==> config.mk <==
export PLATFORM = asap7
export DESIGN_NAME = quant_ctrl
export DESIGN_NICKNAME = d
export VERILOG_FILES = /design/src/rtl/quant_pkg.sv /design/src/rtl/quant_cnt_mod.sv /design/src/rtl/quant_ctrl.sv
export SDC_FILE = /design/constraint.sdc
export NUM_CORES = 1
export LEC_CHECK = 0
export BUFFER_PORTS_ARGS = -buffer_cell BUFx2_ASAP7_75t_R
export CORE_MARGIN = 1
export CORE_UTILIZATION = 51
export CORNER = TC
export DETAILED_ROUTE_END_ITERATION = 6
export PLACE_DENSITY_LB_ADDON = 0.05
export SYNTH_ARGS = -nofsm -noshare
export SYNTH_HDL_FRONTEND = slang
export SYNTH_HIERARCHICAL = 1
export SYNTH_MINIMUM_KEEP_SIZE = 0
export SYNTH_SLANG_ARGS = --single-unit
==> constraint.sdc <==
# times in ps, capacitances in fF
create_clock -name i_clk -period 280 [get_ports i_clk]
set_input_delay 84 -clock i_clk [delete_from_list [all_inputs] [get_ports i_clk]]
set_output_delay 84 -clock i_clk [all_outputs]
set_load 0.5 [all_outputs]
==> src/rtl/quant_pkg.sv <==
// Shared definitions for the VSQ quantize controller and the quantize engine.
// Holds the tile geometry, the default tile-count width and the FSM encoding.
package quant_pkg;

  localparam int Q_ROWS = 64;
  localparam int Q_TW   = 8;
  localparam int Q_AW   = $clog2(Q_ROWS);

  typedef enum logic [2:0] {
    ST_IDLE,
    ST_FILL,
    ST_KICK,
    ST_DRAIN,
    ST_DONE
  } q_state_e;

endpackage

==> src/rtl/quant_cnt_mod.sv <==
// Modulo up-counter shared by the row-fill and drain sequencing.
// Holds at 0 while cleared; rolls over to 0 after MAX.
module quant_cnt_mod #(
  parameter int W   = 6,
  parameter int MAX = 63
) (
  input  logic         i_clk,
  input  logic         i_rst_n,
  input  logic         i_clr,
  input  logic         i_en,
  output logic [W-1:0] o_cnt
);

  always_ff @(posedge i_clk or negedge i_rst_n) begin
    if (!i_rst_n) begin
      o_cnt <= '0;
    end else if (i_clr) begin
      o_cnt <= '0;
    end else if (i_en) begin
      if (o_cnt == W'(MAX))
        o_cnt <= '0;
      else
        o_cnt <= o_cnt + 1'b1;
    end
  end

endmodule

==> src/rtl/quant_ctrl.sv <==
// Job sequencer for VSQ quantization: fills one tile of rows into the buffer,
// kicks the quantize engine, waits for its output rows, repeats per tile.
module quant_ctrl
  import quant_pkg::*;
#(
  parameter int ROWS = Q_ROWS,
  parameter int TW   = Q_TW
) (
  input  logic            i_clk,
  input  logic            i_rst_n,
  input  logic            i_cfg_valid,
  input  logic [TW-1:0]   i_cfg_tiles,
  output logic            o_cfg_ready,
  input  logic            i_row_valid,
  output logic            o_row_ready,
  output logic            o_row_fire,
  output logic            o_buf_we,
  output logic [Q_AW-1:0] o_buf_waddr,
  output logic            o_q_start,
  input  logic            i_q_ram_we,
  output logic            o_busy,
  output logic            o_done,
  output logic [TW-1:0]   o_tile_cnt,
  output logic            o_err
);

  localparam int CW = $clog2(ROWS);

  q_state_e      state;
  logic [TW-1:0] tiles_q;
  logic [CW-1:0] row_cnt;
  logic [CW-1:0] drn_cnt;
  logic          cfg_fire;
  logic          drn_en;
  logic          row_last;
  logic          drn_last;
  logic          stray;

  assign o_cfg_ready = (state == ST_IDLE);
  assign o_row_ready = (state == ST_FILL);
  assign o_row_fire  = i_row_valid && o_row_ready;
  assign o_buf_we    = o_row_fire;
  assign o_buf_waddr = Q_AW'(row_cnt);
  assign o_q_start   = (state == ST_KICK);
  assign o_done      = (state == ST_DONE);
  assign o_busy      = (state != ST_IDLE);

  assign cfg_fire = i_cfg_valid && o_cfg_ready;
  assign drn_en   = i_q_ram_we && (state == ST_DRAIN);
  assign stray    = i_q_ram_we && (state != ST_DRAIN);
  assign row_last = o_row_fire && (row_cnt == CW'(ROWS - 1));
  assign drn_last = drn_en && (drn_cnt == CW'(ROWS - 1));

  // Counters sit at 0 outside their state, so each entry starts fresh.
  quant_cnt_mod #(.W(CW), .MAX(ROWS - 1)) u_row_cnt (
    .i_clk   (i_clk),
    .i_rst_n (i_rst_n),
    .i_clr   (state != ST_FILL),
    .i_en    (o_row_fire),
    .o_cnt   (row_cnt)
  );

  quant_cnt_mod #(.W(CW), .MAX(ROWS - 1)) u_drn_cnt (
    .i_clk   (i_clk),
    .i_rst_n (i_rst_n),
    .i_clr   (state != ST_DRAIN),
    .i_en    (drn_en),
    .o_cnt   (drn_cnt)
  );

  always_ff @(posedge i_clk or negedge i_rst_n) begin
    if (!i_rst_n) begin
      state      <= ST_IDLE;
      tiles_q    <= '0;
      o_tile_cnt <= '0;
      o_err      <= 1'b0;
    end else begin
      if (cfg_fire)
        o_err <= 1'b0;
      if (stray)
        o_err <= 1'b1;
      unique case (state)
        ST_IDLE: begin
          if (cfg_fire) begin
            tiles_q    <= i_cfg_tiles;
            o_tile_cnt <= '0;
            state      <= (i_cfg_tiles != '0) ? ST_FILL : ST_DONE;
          end
        end
        ST_FILL: begin
          if (row_last)
            state <= ST_KICK;
        end
        ST_KICK: begin
          state <= ST_DRAIN;
        end
        ST_DRAIN: begin
          if (drn_last) begin
            o_tile_cnt <= o_tile_cnt + TW'(1);
            if ((o_tile_cnt + TW'(1)) == tiles_q)
              state <= ST_DONE;
            else
              state <= ST_FILL;
          end
        end
        ST_DONE: begin
          state <= ST_IDLE;
        end
        default: begin
          state <= ST_IDLE;
        end
      endcase
    end
  end

endmodule

Word level (Yosys, flattened, before mapping)
Index checks and enable logic that the tools add are counted.
Widths: inputs -> output; s select.
- register bits after elaboration: 32
- latch bits: 0
- logic and storage cells: 54
- output and inout bits: 22
- memories kept: 0
- bits in read-only memories: 0
- input bits: 13
- RAM bits: 0
- shifts and indexed selects: 0
- muxes and demuxes: 17
- $mul: 0
- divide/modulo/power cells: 0
- $lt $le $gt $ge: 0
- add/subtract/negate cells: 3
- equality and inequality tests: 12
- reduce and logical (&&, ||, !) cells: 16
- bitwise logic cells: 0
- operators by type and width (cell ; number):
    $mux 6 ; 6
    $mux 8 ; 2
    $pmux 8 s2 ; 1
    $mux 3 ; 5
    $add 6x1->6 const B ; 2
    $eq 6x6->1 const B ; 2
    $pmux 3 s4 ; 1
    $add 8x1->8 const B ; 1
    $eq 8x8->1 ; 1
    $reduce_bool 2->1 ; 4
    $reduce_bool 8->1 ; 1
    $eq 3x2->1 const B ; 2
    $logic_and 1x1->1 ; 6
    $reduce_and 3->1 ; 2
    $ne 2x1->1 const B ; 2
    $eq 3x1->1 const B ; 1
    $eq 3x3->1 const B ; 1
    $logic_not 3->1 ; 1
    $ne 3x1->1 const B ; 1
    $ne 3x2->1 const B ; 1
    $reduce_bool 3->1 ; 1
    $mux 1 ; 2
    $ne 2x2->1 const B ; 1
    $reduce_and 2->1 ; 1

Depth between registers and ports, before layout
Gate-level depths: netlist of run 1.
- depth after elaboration: 5
- mapped depth: 8
- depth with buffers taken out: 8

Modules after synthesis
The synthesis of run 1 kept the hierarchy.
- by module, submodules not included (module ; area an instance (µm²) ; sequential area each (µm²) ; cells each ; times used):
    quant_ctrl ; 19.712 ; 7.582 ; 151 ; 1
    quant_cnt_mod ; 4.447 ; 2.274 ; 31 ; 2

Worst setup path before layout of run 1
No wires, ideal clock.
- path kind: reg-to-reg
- from: register state[1]
- to: register u_row_cnt.o_cnt[4]
- arrival time: 270.2 ps
- slack: -10.4 ps
- path buffers: 0
- cell stages (with the launch flop): 9
- library setup time: 20.1 ps
- clock period less this slack: 290.4 ps
- required time: 259.9 ps
- cells stage by stage: DFFASRHQNx1 -> INVx1 -> OR3x1 -> INVx1 -> AND2x2 -> INVx1 -> OR4x1 -> OAI21x1 -> AND3x2
- longest elaborated chain between the ends: 3
- elaborated cells on any way between the ends: 5
- classes of those cells: 2 x eq/ne; 1 x mux; 2 x reduce/logical
- ends and longest elaborated chain (what ; RTL line ; RTL):
    start: declaration ; quant_ctrl.sv:29 ; q_state_e state;
    start signal: assignment ; quant_ctrl.sv:87 ; state <= (i_cfg_tiles != '0) ? ST_FILL : ST_DONE;
    $eq 3x1->1 ; quant_ctrl.sv:40 ; assign o_row_ready = (state == ST_FILL);
    net o_row_ready ; quant_ctrl.sv:15 ; output logic o_row_ready,
    $logic_and 1x1->1 ; quant_ctrl.sv:41 ; assign o_row_fire = i_row_valid && o_row_ready;
    net o_buf_we ; quant_ctrl.sv:17 ; output logic o_buf_we,
    $reduce_bool 2->1 (no line) ; -- ;
    end signal: assignment ; quant_cnt_mod.sv:23 ; o_cnt <= o_cnt + 1'b1;
    end: declaration ; quant_cnt_mod.sv:11 ; output logic [W-1:0] o_cnt
The timed path passes the listed nets, and every way through them passes these cells.
A chain may end at the register's enable or synchronous reset.

Worst setup path after layout of run 1
- from: register state[1]
- to: output port o_row_fire
- longest elaborated chain between the ends: 2
- ends and longest elaborated chain (what ; RTL line ; RTL):
    $eq 3x1->1 ; quant_ctrl.sv:40 ;
    $logic_and 1x1->1 ; quant_ctrl.sv:41 ;
    end: declaration ; quant_ctrl.sv:16 ; output logic o_row_fire,
Every way passes these cells.

==> results.env, run 1 <==
STATUS='finished, violations left'
VIOLATIONS='negative setup slack'
VIAS=2088
COMB_POWER_SHARE_PCT=43.0
IO-PIN-COUNT=35
CTS_MAX_LEVEL=2
SYNTH_COMPOUND_GATE_AREA_SHARE_PCT=14.0
ROWS=27
ROUTEDLENGTHM2_UM=204
FINALSETUPTNS_PS=-153
RSZ0062_AT_GRT='yes'
SHARE_OF_TOTAL_POWER_IN_THE_CLOCK_NETWORK_PCT=20.9
MAX_SLEW.WORST_PIN.SLEW_PS=138
CP.REQUIRED_PS=196
GR_OVFL_TOTAL=0
YS_ASYNC_SR_FRACTION_PCT=100
GRTUSAGETOTAL_PCT=7.40
TIMING.CRITICAL_PATH.FROM_TYPE='flip-flop'
SYNTH_AREA_UM2=28.6
DRT_ITER0_MARKERS=22
GLOBALPLACE.CONGESTION=0.556
CTS_TREE='built'
M4_LENGTH_UM=42
NET_SWITCHING_POWER_W=0.000150
COMBINATIONAL_FAMILY_WITH_THE_MOST_AREA_AFTER_SYNTHESIS='simple AND/OR/NAND/NOR gates'
SYNTH_FA_HA_AREA_SHARE_PCT=0
CHIPWIDTH_UM=9.49
WORST_PATH_CLK_SLEW_PS=33
FILL_CELLS=349
INTPOWER_W=0.000281
ROUTED_WIRELENGTH_UM=513
YOSYS_REGISTER_BITS=32
GRT_MAX_DEGREE=33
CLK_LATENCY_PS=53
VDD_IR_DROP_MAX_V=0.00349
WORST_SLACK_PS=-43.5
POST-SYNTH-TOP-COUNT-CELL='INVx1_ASAP7_75t_R'
NETLIST.TOP_CELL.BY_AREA='DFFASRHQNx1_ASAP7_75t_R'
CRITPATHARRIVALTIME_PS=239
SLEW_HEADROOM_PCT=57.0
CTSROOTBUFFERMASTER='BUFx2_ASAP7_75t_R'
REPORT.FINAL.SETUP_VIOL=7
CLOCK_SINK_COUNT=32
LAYOUTNONFILLERINSTCOUNT=363
POSTCTSHOLDBUFS=0
FIN_WORST_HOLD_SLACK_PS=49.0
DP_HPWL_UM=391
POWER.SHARE.SWITCHING_PCT=34.8
POWER.DENSITY_CELL_AREA_nW_PER_UM2=11600
WORST-PATH-MAX-FANOUT=4
POST_PLACEMENT_CELL_COUNT=344
GRT_PASS1_VIAS=1977
MAX_CAP_VIOL_COUNT=0
STARTING_DENSITY_PCT=52.7
SHARE_OF_CELLS_ABOVE_DRIVE_STRENGTH_1_PCT=36.9
SYNTHESIS.INSTANCES=213
SYNTH_XOR_XNOR_AREA_SHARE_PCT=8.10
ANTENNA_LEFT=0
SYNTH_COMMONEST_CELLS='INVx1_ASAP7_75t_R, DFFASRHQNx1_ASAP7_75t_R, AO21x1_ASAP7_75t_R'
HP-CLASS='input pin to flip-flop'
CRITICALPATHCATEGORY='flip-flop to output port'
HOLD_VIOLATIONS=0
FMAX_GHz=3.09
VIASPERCELL=5.75
DRT_DRC_VIOLATIONS_LEFT=0
SYNTH_FF_TYPE='DFFASRHQNx1_ASAP7_75t_R'
WL_M3_UM=244
SYNTH.AVG_CELL_AREA_UM2=0.134
DR.PASS1.ITERS=4
SLEW_VIOL_FINAL=0
POWER.STATIC_LEAKAGE_nW=34.9
FLOORPLAN.DIE_AREA_UM2=90.0
SYNTH.DISTINCT_CELLS=31
DIE_HEIGHT_UM=9.49
SYNTH-WARNING-COUNT=34
WIRE_PER_INST_UM=1.41
ANTENNADIODECOUNT=0
CTS_INSERTED_BUFFERS=5
FINAL.SETUP_SKEW_PS=5.55
MULTI_INPUT_COMB_AREA_UM2=14.0
COREAREA_UM2=54.3
FINALNETCOUNT=321
SYNTHSIMPLEGATEAREAFRAC_PCT=26.5
SYNTH_TOP_CELLS_BY_AREA='DFFASRHQNx1_ASAP7_75t_R, AO21x1_ASAP7_75t_R, INVx1_ASAP7_75t_R'
FINALCRITPERIODSHARE_PCT=116
SEQUENTIAL_STANDARD_CELL_AREA_UM2=12.1
CLK_PATH_BUF_DEPTH=2
FINAL_PERIOD_MINUS_WORST_SETUP_SLACK_PS=323
POST_SYNTH_TOP_AREA_SHARE_PCT=42.4
POWER.SEQUENTIAL.FRACTION_PCT=36.0
AREA_DELTA_SYNTH_FINAL_PCT=29.8
CRITICAL_PATH.ENDPOINT_TYPE='output port'
SYNTH-SEQ-AREA-SHARE_PCT=42.4
PLACEMENT.IO_BUFFERS=34
GRT_FIRST_PASS_WIRELENGTH_UM=845
[critical path, stage by stage, from the launching register on]
cell	delay (ps)
DFFASRHQNx1_ASAP7_75t_R	65
INVx1_ASAP7_75t_R	16
OR3x1_ASAP7_75t_R	35
INVx1_ASAP7_75t_R	14
AND2x2_ASAP7_75t_R	23
BUFx6f_ASAP7_75t_R	18
BUFx3_ASAP7_75t_R	15
[routing by layer]
metal | track usage (%) | up-vias | part of all wire (%)
M7 | 0 | - | 0
M3 | 14.0 | 118 | 48
M2 | 16.3 | 1097 | 40
M1 | - | 848 | -
M6 | 0 | 0 | 0
M4 | 2.89 | 25 | 8.2
M5 | 3.07 | 0 | 4.3
[kinds of logic (layout without fill, tap and decap cells)]
logic type                Yosys count  after routing
DFF                                32             32
AOI/OAI and AO/OA                  40             40
other                               3             32
xor gates and xnor gates           14             14
buffers and inverters              44            111
and+or+nand+nor                    80             80
[power by group through the flow]
stage               Combinational, W  Sequential (W)  Clock (W)
floorplan                   0.000117        0.000163          0
global placement            0.000170        0.000159          0
detailed placement          0.000171        0.000160          0
CTS                         0.000180        0.000156  0.0000912
global route                0.000195        0.000157  0.0000957
finish                      0.000186        0.000156  0.0000903
[flip-flops by register name (all words and copies together), names as in the netlist]
| name | flops |
|---|---|
| u_row_cnt/o_cnt | 6 |
| tiles_q | 8 |
| u_drn_cnt/o_cnt | 6 |
| o_tile_cnt | 8 |
| state | 3 |
| o_err | 1 |
[layout make-up]
class | count | area share (%)
tap | 54 | 4.24
tie | 32 | 3.77
clock buffer | 7 | 1.92
clock inverter | 1 | 0.196
timing repair buffer | 66 | 15.0
multi-input combinational | 134 | 37.7
inverter | 37 | 4.44
sequential | 32 | 32.7
[layout by cell type (no fill, tap or decap), types with 2 or more instances in the layout]
cell,count
INVx1_ASAP7_75t_R,35
BUFx2_ASAP7_75t_R,35
DFFASRHQNx1_ASAP7_75t_R,32
TIEHIx1_ASAP7_75t_R,32
BUFx3_ASAP7_75t_R,32
AO21x1_ASAP7_75t_R,24
NOR2x1_ASAP7_75t_R,15
AND3x1_ASAP7_75t_R,12
OR3x1_ASAP7_75t_R,9
AND2x2_ASAP7_75t_R,8
XNOR2x2_ASAP7_75t_R,8
OR4x1_ASAP7_75t_R,8
OAI21x1_ASAP7_75t_R,7
AND4x1_ASAP7_75t_R,6
NAND2x1_ASAP7_75t_R,5
OR2x2_ASAP7_75t_R,5
XNOR2x1_ASAP7_75t_R,5
AND2x4_ASAP7_75t_R,4
OA21x2_ASAP7_75t_R,4
BUFx6f_ASAP7_75t_R,4
AND3x2_ASAP7_75t_R,3
INVx2_ASAP7_75t_R,2
NOR2x2_ASAP7_75t_R,2
BUFx8_ASAP7_75t_R,2
[worst paths after layout]
kind                                 from  slack [ps]  cells after the start            endpoint
setup / recovery                 state[1]         -43                      6          o_row_fire
hold / removal             i_cfg_tiles[0]          49                      2          tiles_q[0]
setup reg to reg            o_tile_cnt[3]        0.02                      7            state[2]
hold reg to reg             o_tile_cnt[7]          64                      1       o_tile_cnt[7]
max in group asynchronous         i_rst_n         197                      1       o_tile_cnt[6]
min in group asynchronous         i_rst_n          51                      1  u_row_cnt/o_cnt[5]
[what timing repair did]
item / in CTS / in global routing
endpoints found under the setup margin: 9 / 18
setup buffers: 4 / 8
resized for setup: 4 / 7
pin swaps: 6 / 4
[metrics by stage]
stage | util (%) | setup slack (ps) | power [W] | area, µm²
after global placement | 64.6 | 5.74 | 0.000329 | 35.1
final | 68.3 | -43.5 | 0.000432 | 37.1
after CTS | 66.7 | -44.3 | 0.000427 | 36.2
after global routing | 68.3 | -54.1 | 0.000447 | 37.1
after detailed placement | 64.6 | 2.84 | 0.000331 | 35.1
after floorplan | - | -8.12 | 0.000280 | 29.9
No activity file was read; power rests on OpenSTA's default activity.
==> run 2: changes to the inputs <==
--- a/config.mk
+++ b/config.mk
@@ -5,14 +5,13 @@
 export SDC_FILE = /design/constraint.sdc
 export NUM_CORES = 1
 export LEC_CHECK = 0
+export ABC_AREA = 1
 export BUFFER_PORTS_ARGS = -buffer_cell BUFx2_ASAP7_75t_R
 export CORE_MARGIN = 1
-export CORE_UTILIZATION = 51
+export CORE_UTILIZATION = 52
 export CORNER = TC
 export DETAILED_ROUTE_END_ITERATION = 6
 export PLACE_DENSITY_LB_ADDON = 0.05
 export SYNTH_ARGS = -nofsm -noshare
 export SYNTH_HDL_FRONTEND = slang
-export SYNTH_HIERARCHICAL = 1
-export SYNTH_MINIMUM_KEEP_SIZE = 0
 export SYNTH_SLANG_ARGS = --single-unit
==> results.env, run 2 <==
TIMING.CRITICAL_PATH.FROM_TYPE='flip-flop'  # unchanged
CLK_LATENCY_PS=52  # was 53 ps
FINAL.SETUP_SKEW_PS=5.28  # was 5.55 ps
CTS_MAX_LEVEL=2  # unchanged
FINALCRITPERIODSHARE_PCT=107  # was 116%
FINAL_CORE_UTIL_PCT=72.0  # was 68.3%
ROUTED_WIRELENGTH_UM=573  # was 513 µm
RSZ0062_AT_GRT='yes'  # unchanged
STARTING_DENSITY_PCT=54.3  # was 52.7%
CRITICAL_PATH.ENDPOINT_TYPE='output port'  # unchanged
FINALNETCOUNT=338  # was 321
CRITICALPATHCATEGORY='flip-flop to output port'  # unchanged
VIAS=2271  # was 2088
ROWS=27  # unchanged
POST-SYNTH-TOP-COUNT-CELL='INVx1_ASAP7_75t_R'  # unchanged
ANTENNA_LEFT=0  # unchanged
CHIPWIDTH_UM=9.53  # was 9.49 µm
DIE_HEIGHT_UM=9.53  # was 9.49 µm
FILL_CELLS=315  # was 349
HOLD_PATH_DEPTH=2  # unchanged
SLOWEST_STAGE='DFFASRHQNx1_ASAP7_75t_R'  # unchanged
R2R_CELLS=9  # was 7
CRIT_FAMILY='flip-flops'  # unchanged
WORST-PATH-MAX-FANOUT=3  # was 4
SYNTH-SEQ-AREA-SHARE_PCT=41.1  # was 42.4%
REG_TOP3='o_tile_cnt (8), tiles_q (8)'  # unchanged
DP_WORST_SETUP_SLACK_PS=-0.930  # was 2.84 ps
VDD_IR_DROP_MAX_V=0.00390  # was 0.00349 V
REGTOREGENDPOINT='state[0]'  # was state[2]
HOLD_VIOLATIONS=0  # unchanged
FINAL_PERIOD_MINUS_WORST_SETUP_SLACK_PS=299  # was 323 ps
COREAREA_UM2=54.3  # unchanged
FINALSETUPTNS_PS=-94.0  # was -153 ps
DR.PASS1.ITERS=3  # was 4
CLOCK_SINK_COUNT=32  # unchanged
GLOBALPLACE.CONGESTION=0.579  # was 0.556
SYNTH.AVG_CELL_AREA_UM2=0.135  # was 0.134 µm²
REPORT.FINAL.SETUP_VIOL=12  # was 7
VIASPERCELL=5.98  # was 5.75
DP_HPWL_UM=437  # was 391 µm
WORST_HOLD_PATH.ENDPOINT='tiles_q[3]'  # was tiles_q[0]
SYNTH_TOP_CELLS_BY_AREA='DFFASRHQNx1_ASAP7_75t_R, OAI21x1_ASAP7_75t_R, INVx1_ASAP7_75t_R'  # was DFFASRHQNx1_ASAP7_75t_R, AO21x1_ASAP7_75t_R, INVx1_ASAP7_75t_R
CTS_INSERTED_BUFFERS=5  # unchanged
SLEW_HEADROOM_PCT=55.8  # was 57.0%
CRITPATHBUFINV=2  # was 4
SETUP.REG_TO_REG.WORST_SLACK_PS=-2  # was 0.02 ps
CRIT_PATH_FREQUENT_CELL='BUFx3_ASAP7_75t_R'  # was INVx1_ASAP7_75t_R
ANTENNADIODECOUNT=0  # unchanged
MAX_SLEW.WORST_PIN.SLEW_PS=142  # was 138 ps
IO-PIN-COUNT=35  # unchanged
POST_SYNTH_TOP_AREA_SHARE_PCT=41.1  # was 42.4%
SEQUENTIAL_STANDARD_CELL_AREA_UM2=12.1  # unchanged
CRIT-REG2REG-LAUNCH='o_tile_cnt[0]'  # was o_tile_cnt[3]
GRT_FIRST_PASS_WIRELENGTH_UM=935  # was 845 µm
GR_OVFL_TOTAL=0  # unchanged
WIRE_PER_INST_UM=1.51  # was 1.41 µm
POSTCTSHOLDBUFS=0  # unchanged
DRT_ITER0_MARKERS=33  # was 22
CPPEAKSTAGEDELAY_PS=70  # was 65 ps
WORST_SLACK_PS=-18.9  # was -43.5 ps
MULTI_INPUT_COMB_AREA_UM2=14.9  # was 14.0 µm²
SYNTH_FF_TYPE='DFFASRHQNx1_ASAP7_75t_R'  # unchanged
SLEW_VIOL_FINAL=0  # unchanged
STATUS='finished, violations left'  # unchanged
SYNTH-WARNING-COUNT=1  # was 34
STARTPOINT='state[1]'  # unchanged
SYNTHESIS.INSTANCES=219  # was 213
GRTUSAGETOTAL_PCT=8.16  # was 7.40%
WORST_PATH_CLK_SLEW_PS=32  # was 33 ps
FLOORPLAN.DIE_AREA_UM2=90.8  # was 90.0 µm²
LAYOUT.CELLS.MOST_COMMON='BUFx3_ASAP7_75t_R'
PLACEMENT.IO_BUFFERS=34  # unchanged
SHARE_OF_CELLS_ABOVE_DRIVE_STRENGTH_1_PCT=37.7  # was 36.9%
YS_ASYNC_SR_FRACTION_PCT=100  # unchanged
FMAX_GHz=3.35  # was 3.09 GHz
GRT_MAX_DEGREE=33  # unchanged
YOSYS_REGISTER_BITS=32  # unchanged
LAYOUT_COMMON_CELLS='BUFx3_ASAP7_75t_R, INVx1_ASAP7_75t_R, BUFx2_ASAP7_75t_R, DFFASRHQNx1_ASAP7_75t_R, TIEHIx1_ASAP7_75t_R'  # was INVx1_ASAP7_75t_R, BUFx2_ASAP7_75t_R, DFFASRHQNx1_ASAP7_75t_R, TIEHIx1_ASAP7_75t_R, BUFx3_ASAP7_75t_R
CP.REQUIRED_PS=196  # about the same
POWER.DENSITY_CELL_AREA_nW_PER_UM2=17300  # was 11600 nW/µm²
DRT_DRC_VIOLATIONS_LEFT=0  # unchanged
SYNTH_COMMONEST_CELLS='INVx1_ASAP7_75t_R, DFFASRHQNx1_ASAP7_75t_R, OAI21x1_ASAP7_75t_R'  # was INVx1_ASAP7_75t_R, DFFASRHQNx1_ASAP7_75t_R, AO21x1_ASAP7_75t_R
GRT_PASS1_VIAS=2113  # was 1977
TIMING.CRITICAL_PATH.CELLS='BUFx3 > AND3x1 > AND2x2 > BUFx3'  # was INVx1 > OR3x1 > INVx1 > AND2x2 > BUFx6f > BUFx3
POWER.STATIC_LEAKAGE_nW=31.7  # was 34.9 nW
AREA_DELTA_SYNTH_FINAL_PCT=32.6  # was 29.8%
CRITPATHARRIVALTIME_PS=215  # was 239 ps
HP-CLASS='input pin to flip-flop'  # unchanged
SYNTH.DISTINCT_CELLS=30  # was 31
SYNTH_AREA_UM2=29.5  # was 28.6 µm²
NETLIST.TOP_CELL.BY_AREA='DFFASRHQNx1_ASAP7_75t_R'  # unchanged
CTS_TREE='built'  # unchanged
VIOLATIONS='negative setup slack'  # unchanged
CTSROOTBUFFERMASTER='BUFx2_ASAP7_75t_R'  # unchanged
MAX_CAP_VIOL_COUNT=0  # unchanged
FIN_WORST_HOLD_SLACK_PS=50.1  # was 49.0 ps
MIN-DELAY-START='i_cfg_tiles[3]'  # was i_cfg_tiles[0]
CLK_PATH_BUF_DEPTH=2  # unchanged
run 2: cell types whose count changed after synthesis, sizes merged, moves of 6 or more:
cell,delta
AND2,-7
XNOR2,-10
INV,+6
XOR2,+6
AND4,-6
OR4,-6
AOI21,+7
AO21,-13
OAI21,+17
NAND2,+16
run 2: cell type report:
type / count / share of cell area [%]
Sequential cell: 32 / 31.0
Clock buffer: 8 / 2.42
Tap cell: 54 / 4.03
Inverter: 43 / 5.30
Tie cell: 32 / 3.58
Multi-Input combinational cell: 138 / 38.2
Timing Repair Buffer: 73 / 15.4
run 2: how the worst max path moves through the flow:
stage,to,slack (ps),cells past startpoint
3_3_place_gp,state[0],5,9
3_5_place_dp,o_tile_cnt[0],-0.9,9
4_1_cts,o_buf_we,-21,4
2_1_floorplan,o_tile_cnt[0],-18,11
6_report,o_buf_we,-19,4
5_1_grt,o_buf_we,-28,4
run 2: report_power, final:
part / internal (W) / switching [W]
clock network: 0.0000598 / 0.0000468
logic: 0.000188 / 0.000210
registers: 0.000148 / 0.0000254
run 2: metal layers:
metal / up-vias / global-route usage [%] / routed length (µm) / share of wire (%)
M3: 113 / 16.9 / 301 / 53
M5: 0 / 2.83 / 23 / 4.0
M1: 878 / - / - / -
M6: 0 / 0 / 0 / 0
M4: 30 / 2.20 / 35 / 6.1
M2: 1250 / 17.8 / 212 / 37
M7: - / 0 / 0 / 0
run 2: metrics by stage:
step	power, W	cell area, µm²	cells
CTS	0.000665	38.3	372
global placement	0.000537	36.6	358
floorplan	0.000454	30.8	250
finish	0.000678	39.1	380
detailed placement	0.000539	36.6	358
global route	0.000704	39.1	380
run 2: cell families (layout without fill, tap and decap cells):
kind of cell              count (synthesis)  after routing  share of synthesized area, %
other                                     1             32                         0.148
and+or+nand+nor                          72             73                          24.2
buffers and inverters                    49            124                          8.70
xor gates and xnor gates                 10             10                          5.44
AOI/OAI and AO/OA                        55             55                          20.3
DFF                                      32             32                          41.1
run 2: worst reg2reg max path, stage delays in order, from the launching register on:
cell	delay, ps
DFFASRHQNx1_ASAP7_75t_R	74
BUFx3_ASAP7_75t_R	30
XNOR2x2_ASAP7_75t_R	42
AND2x2_ASAP7_75t_R	22
OA21x2_ASAP7_75t_R	24
NAND2x1_ASAP7_75t_R	15
NOR3x1_ASAP7_75t_R	20
INVx1_ASAP7_75t_R	15
OAI21x1_ASAP7_75t_R	11
AOI21x1_ASAP7_75t_R	13
run 2: what timing repair did:
action	in CTS	in global routing
gates resized for setup	8	6
cloned	0	1
pin swaps	5	10
endpoints found under the setup margin	18	22
setup buffers	6	7
==> run 3: changes to the inputs <==
--- a/config.mk
+++ b/config.mk
@@ -8,7 +8,7 @@
 export ABC_AREA = 1
 export BUFFER_PORTS_ARGS = -buffer_cell BUFx2_ASAP7_75t_R
 export CORE_MARGIN = 1
-export CORE_UTILIZATION = 52
+export CORE_UTILIZATION = 55
 export CORNER = TC
 export DETAILED_ROUTE_END_ITERATION = 6
 export PLACE_DENSITY_LB_ADDON = 0.05
==> constraint.sdc (replaced) <==
# times in ps, capacitances in fF
create_clock -name i_clk -period 310 [get_ports i_clk]
set_input_delay 93 -clock i_clk [delete_from_list [all_inputs] [get_ports i_clk]]
set_output_delay 93 -clock i_clk [all_outputs]
set_load 0.5 [all_outputs]
==> results.env, run 3 (synthesized netlist as in run 2, its figures left out) <==
WORST_PATH_CLK_SLEW_PS=30  # was 32 ps
REPORT.FINAL.SETUP_VIOL=2  # was 12
DRT_DRC_VIOLATIONS_LEFT=0  # unchanged
VIASPERCELL=6.16  # was 5.98
DP_WORST_SETUP_SLACK_PS=4.15  # was -0.930 ps
GRT_MAX_DEGREE=33  # unchanged
WORST_SLACK_PS=-1.83  # was -18.9 ps
TIMING.CRITICAL_PATH.FROM_TYPE='flip-flop'  # unchanged
HOLD_VIOLATIONS=0  # unchanged
POSTCTSHOLDBUFS=0  # unchanged
MAX_SLEW.WORST_PIN.SLEW_PS=140  # was 142 ps
GR_OVFL_TOTAL=0  # unchanged
STARTPOINT='state[0]'  # was state[1]
FINALCRITPERIODSHARE_PCT=101
LAYOUT.CELLS.MOST_COMMON='INVx1_ASAP7_75t_R'  # was BUFx3_ASAP7_75t_R
CPPEAKSTAGEDELAY_PS=76  # was 70 ps
CLOCK_SINK_COUNT=32  # unchanged
WIRE_PER_INST_UM=1.52  # was 1.51 µm
CTS_MAX_LEVEL=2  # unchanged
GRT_PASS1_VIAS=2027  # was 2113
DIE_HEIGHT_UM=9.32  # was 9.53 µm
CLK_LATENCY_PS=51  # was 52 ps
VIAS=2173  # was 2271
GRTUSAGETOTAL_PCT=7.76  # was 8.16%
SETUP.REG_TO_REG.WORST_SLACK_PS=6  # was -2 ps
SLOWEST_STAGE='DFFASRHQNx1_ASAP7_75t_R'  # unchanged
GLOBALPLACE.CONGESTION=0.544  # was 0.579
SLEW_HEADROOM_PCT=56.2  # was 55.8%
PLACEMENT.IO_BUFFERS=34  # unchanged
CLK_PATH_BUF_DEPTH=2  # unchanged
CRIT-REG2REG-LAUNCH='state[0]'  # was o_tile_cnt[0]
SHARE_OF_CELLS_ABOVE_DRIVE_STRENGTH_1_PCT=31.2  # was 37.7%
CRITPATHARRIVALTIME_PS=219  # was 215 ps
RSZ0062_AT_GRT='yes'  # unchanged
R2R_CELLS=9  # unchanged
AREA_DELTA_SYNTH_FINAL_PCT=23.7  # was 32.6%
POST_PLACEMENT_CELL_COUNT=337  # was 358
LAYOUT_COMMON_CELLS='INVx1_ASAP7_75t_R, BUFx2_ASAP7_75t_R, DFFASRHQNx1_ASAP7_75t_R, TIEHIx1_ASAP7_75t_R, OAI21x1_ASAP7_75t_R'  # was BUFx3_ASAP7_75t_R, INVx1_ASAP7_75t_R, BUFx2_ASAP7_75t_R, DFFASRHQNx1_ASAP7_75t_R, TIEHIx1_ASAP7_75t_R
FINAL.SETUP_SKEW_PS=4.77  # was 5.28 ps
ANTENNA_LEFT=0  # unchanged
FIN_WORST_HOLD_SLACK_PS=56.6  # was 50.1 ps
WORST-PATH-MAX-FANOUT=3  # unchanged
GRT_FIRST_PASS_WIRELENGTH_UM=864  # was 935 µm
CHIPWIDTH_UM=9.32  # was 9.53 µm
FINALNETCOUNT=313  # was 338
CTS_TREE='built'  # unchanged
CRITICAL_PATH.ENDPOINT='o_row_fire'  # was o_buf_we
FINAL_PERIOD_MINUS_WORST_SETUP_SLACK_PS=312
HOLD_PATH_DEPTH=1  # was 2
FLOORPLAN.DIE_AREA_UM2=86.9  # was 90.8 µm²
COREAREA_UM2=51.2  # was 54.3 µm²
MAX_CAP_VIOL_COUNT=0  # unchanged
ROWS=26  # was 27
DRT_ITER0_MARKERS=46  # was 33
STATUS='finished, violations left'  # unchanged
TIMING.CRITICAL_PATH.CELLS='INVx1 > AND3x1 > AND2x2 > BUFx2'  # was BUFx3 > AND3x1 > AND2x2 > BUFx3
CRITICAL_PATH.ENDPOINT_TYPE='output port'  # unchanged
CRITICALPATHCATEGORY='flip-flop to output port'  # unchanged
LAYOUTNONFILLERINSTCOUNT=353  # was 380
ANTENNADIODECOUNT=0  # unchanged
POWER.DENSITY_CELL_AREA_nW_PER_UM2=15300  # was 17300 nW/µm²
HP-CLASS='flip-flop to flip-flop'  # was input pin to flip-flop
FINAL_AREA_UM2=36.5  # was 39.1 µm²
CTSROOTBUFFERMASTER='BUFx2_ASAP7_75t_R'  # unchanged
VDD_IR_DROP_MAX_V=0.00342  # was 0.00390 V
DPL_CELL_AREA_UM2=34.9  # was 36.6 µm²
DR.PASS1.ITERS=2  # was 3
REGTOREGENDPOINT='o_tile_cnt[1]'  # was state[0]
FMAX_GHz=3.21
VIOLATIONS='negative setup slack'  # unchanged
POWER.STATIC_LEAKAGE_nW=26.6  # was 31.7 nW
ROUTED_WIRELENGTH_UM=537  # was 573 µm
IO-PIN-COUNT=35  # unchanged
SLEW_VIOL_FINAL=0  # unchanged
STARTING_DENSITY_PCT=57.6  # was 54.3%
CTS_INSERTED_BUFFERS=5  # unchanged
DP_HPWL_UM=395  # was 437 µm
CP.REQUIRED_PS=217  # was 196 ps
REG_TOP3='o_tile_cnt (8), tiles_q (8)'  # unchanged
[run 3: changes by cell type in the layout (fill, tap and decap cells not counted), sizes merged]
cell  delta
BUF     -25
[run 3: per-layer routing]
metal	wire (µm)	GRT usage [%]	up-vias
M5	22	3.13	0
M7	0	0	-
M6	0	0	0
M3	273	15.7	117
M4	45	2.81	28
M1	-	-	827
M2	195	16.4	1201
[run 3: repair_timing]
action / in CTS / in global routing
endpoints found under the hold margin: 0 / 0
pin swaps: 3 / 2
resized for setup: 1 / 6
gates cloned: 0 / 1
setup buffers: 4 / 3
setup endpoints to repair: 5 / 15
[run 3: worst min-delay path by stage]
stage                            start            endpoint
floorplan           u_drn_cnt.o_cnt[3]  u_drn_cnt.o_cnt[3]
finish              u_drn_cnt.o_cnt[3]  u_drn_cnt.o_cnt[3]
detailed placement  u_drn_cnt.o_cnt[3]  u_drn_cnt.o_cnt[3]
global placement    u_drn_cnt.o_cnt[3]  u_drn_cnt.o_cnt[3]
global route            i_cfg_tiles[2]          tiles_q[2]
CTS                 u_drn_cnt.o_cnt[3]  u_drn_cnt.o_cnt[3]
[run 3: final cells by class]
type                            count  area (µm²)
Tie cell                           32        1.40
Timing Repair Buffer               48        3.81
Fill cell                         297        14.7
Inverter                           43        1.98
Tap cell                           52        1.52
Sequential cell                    32        12.1
Multi-Input combinational cell    138        15.0
Clock buffer                        8       0.685
[run 3: report_power, final]
part	total [W]	leakage [nW]	switching [W]	internal, W
Combinational	0.000328	20.8	0.000183	0.000145
Sequential	0.000157	5.11	0.0000235	0.000134
Clock	0.0000735	0.716	0.0000401	0.0000334
Total	0.000559	26.6	0.000247	0.000312
[run 3: worst max-delay path, delay by kind of cell, from the launching register on]
family / cells / cell delay (ps)
buffers and inverters: 2 / 38
flip-flops: 1 / 76
AND/OR/NAND/NOR: 2 / 53
[run 3: per-stage QoR]
step / total power (W) / setup TNS (ps) / util (%)
3_3_place_gp: 0.000458 / 0 / 68.1
4_1_cts: 0.000544 / -6.33 / 70.3
3_5_place_dp: 0.000461 / 0 / 68.1
2_1_floorplan: 0.000410 / 0 / -
5_1_grt: 0.000579 / -52.7 / 71.3
6_report: 0.000559 / -3.62 / 71.3
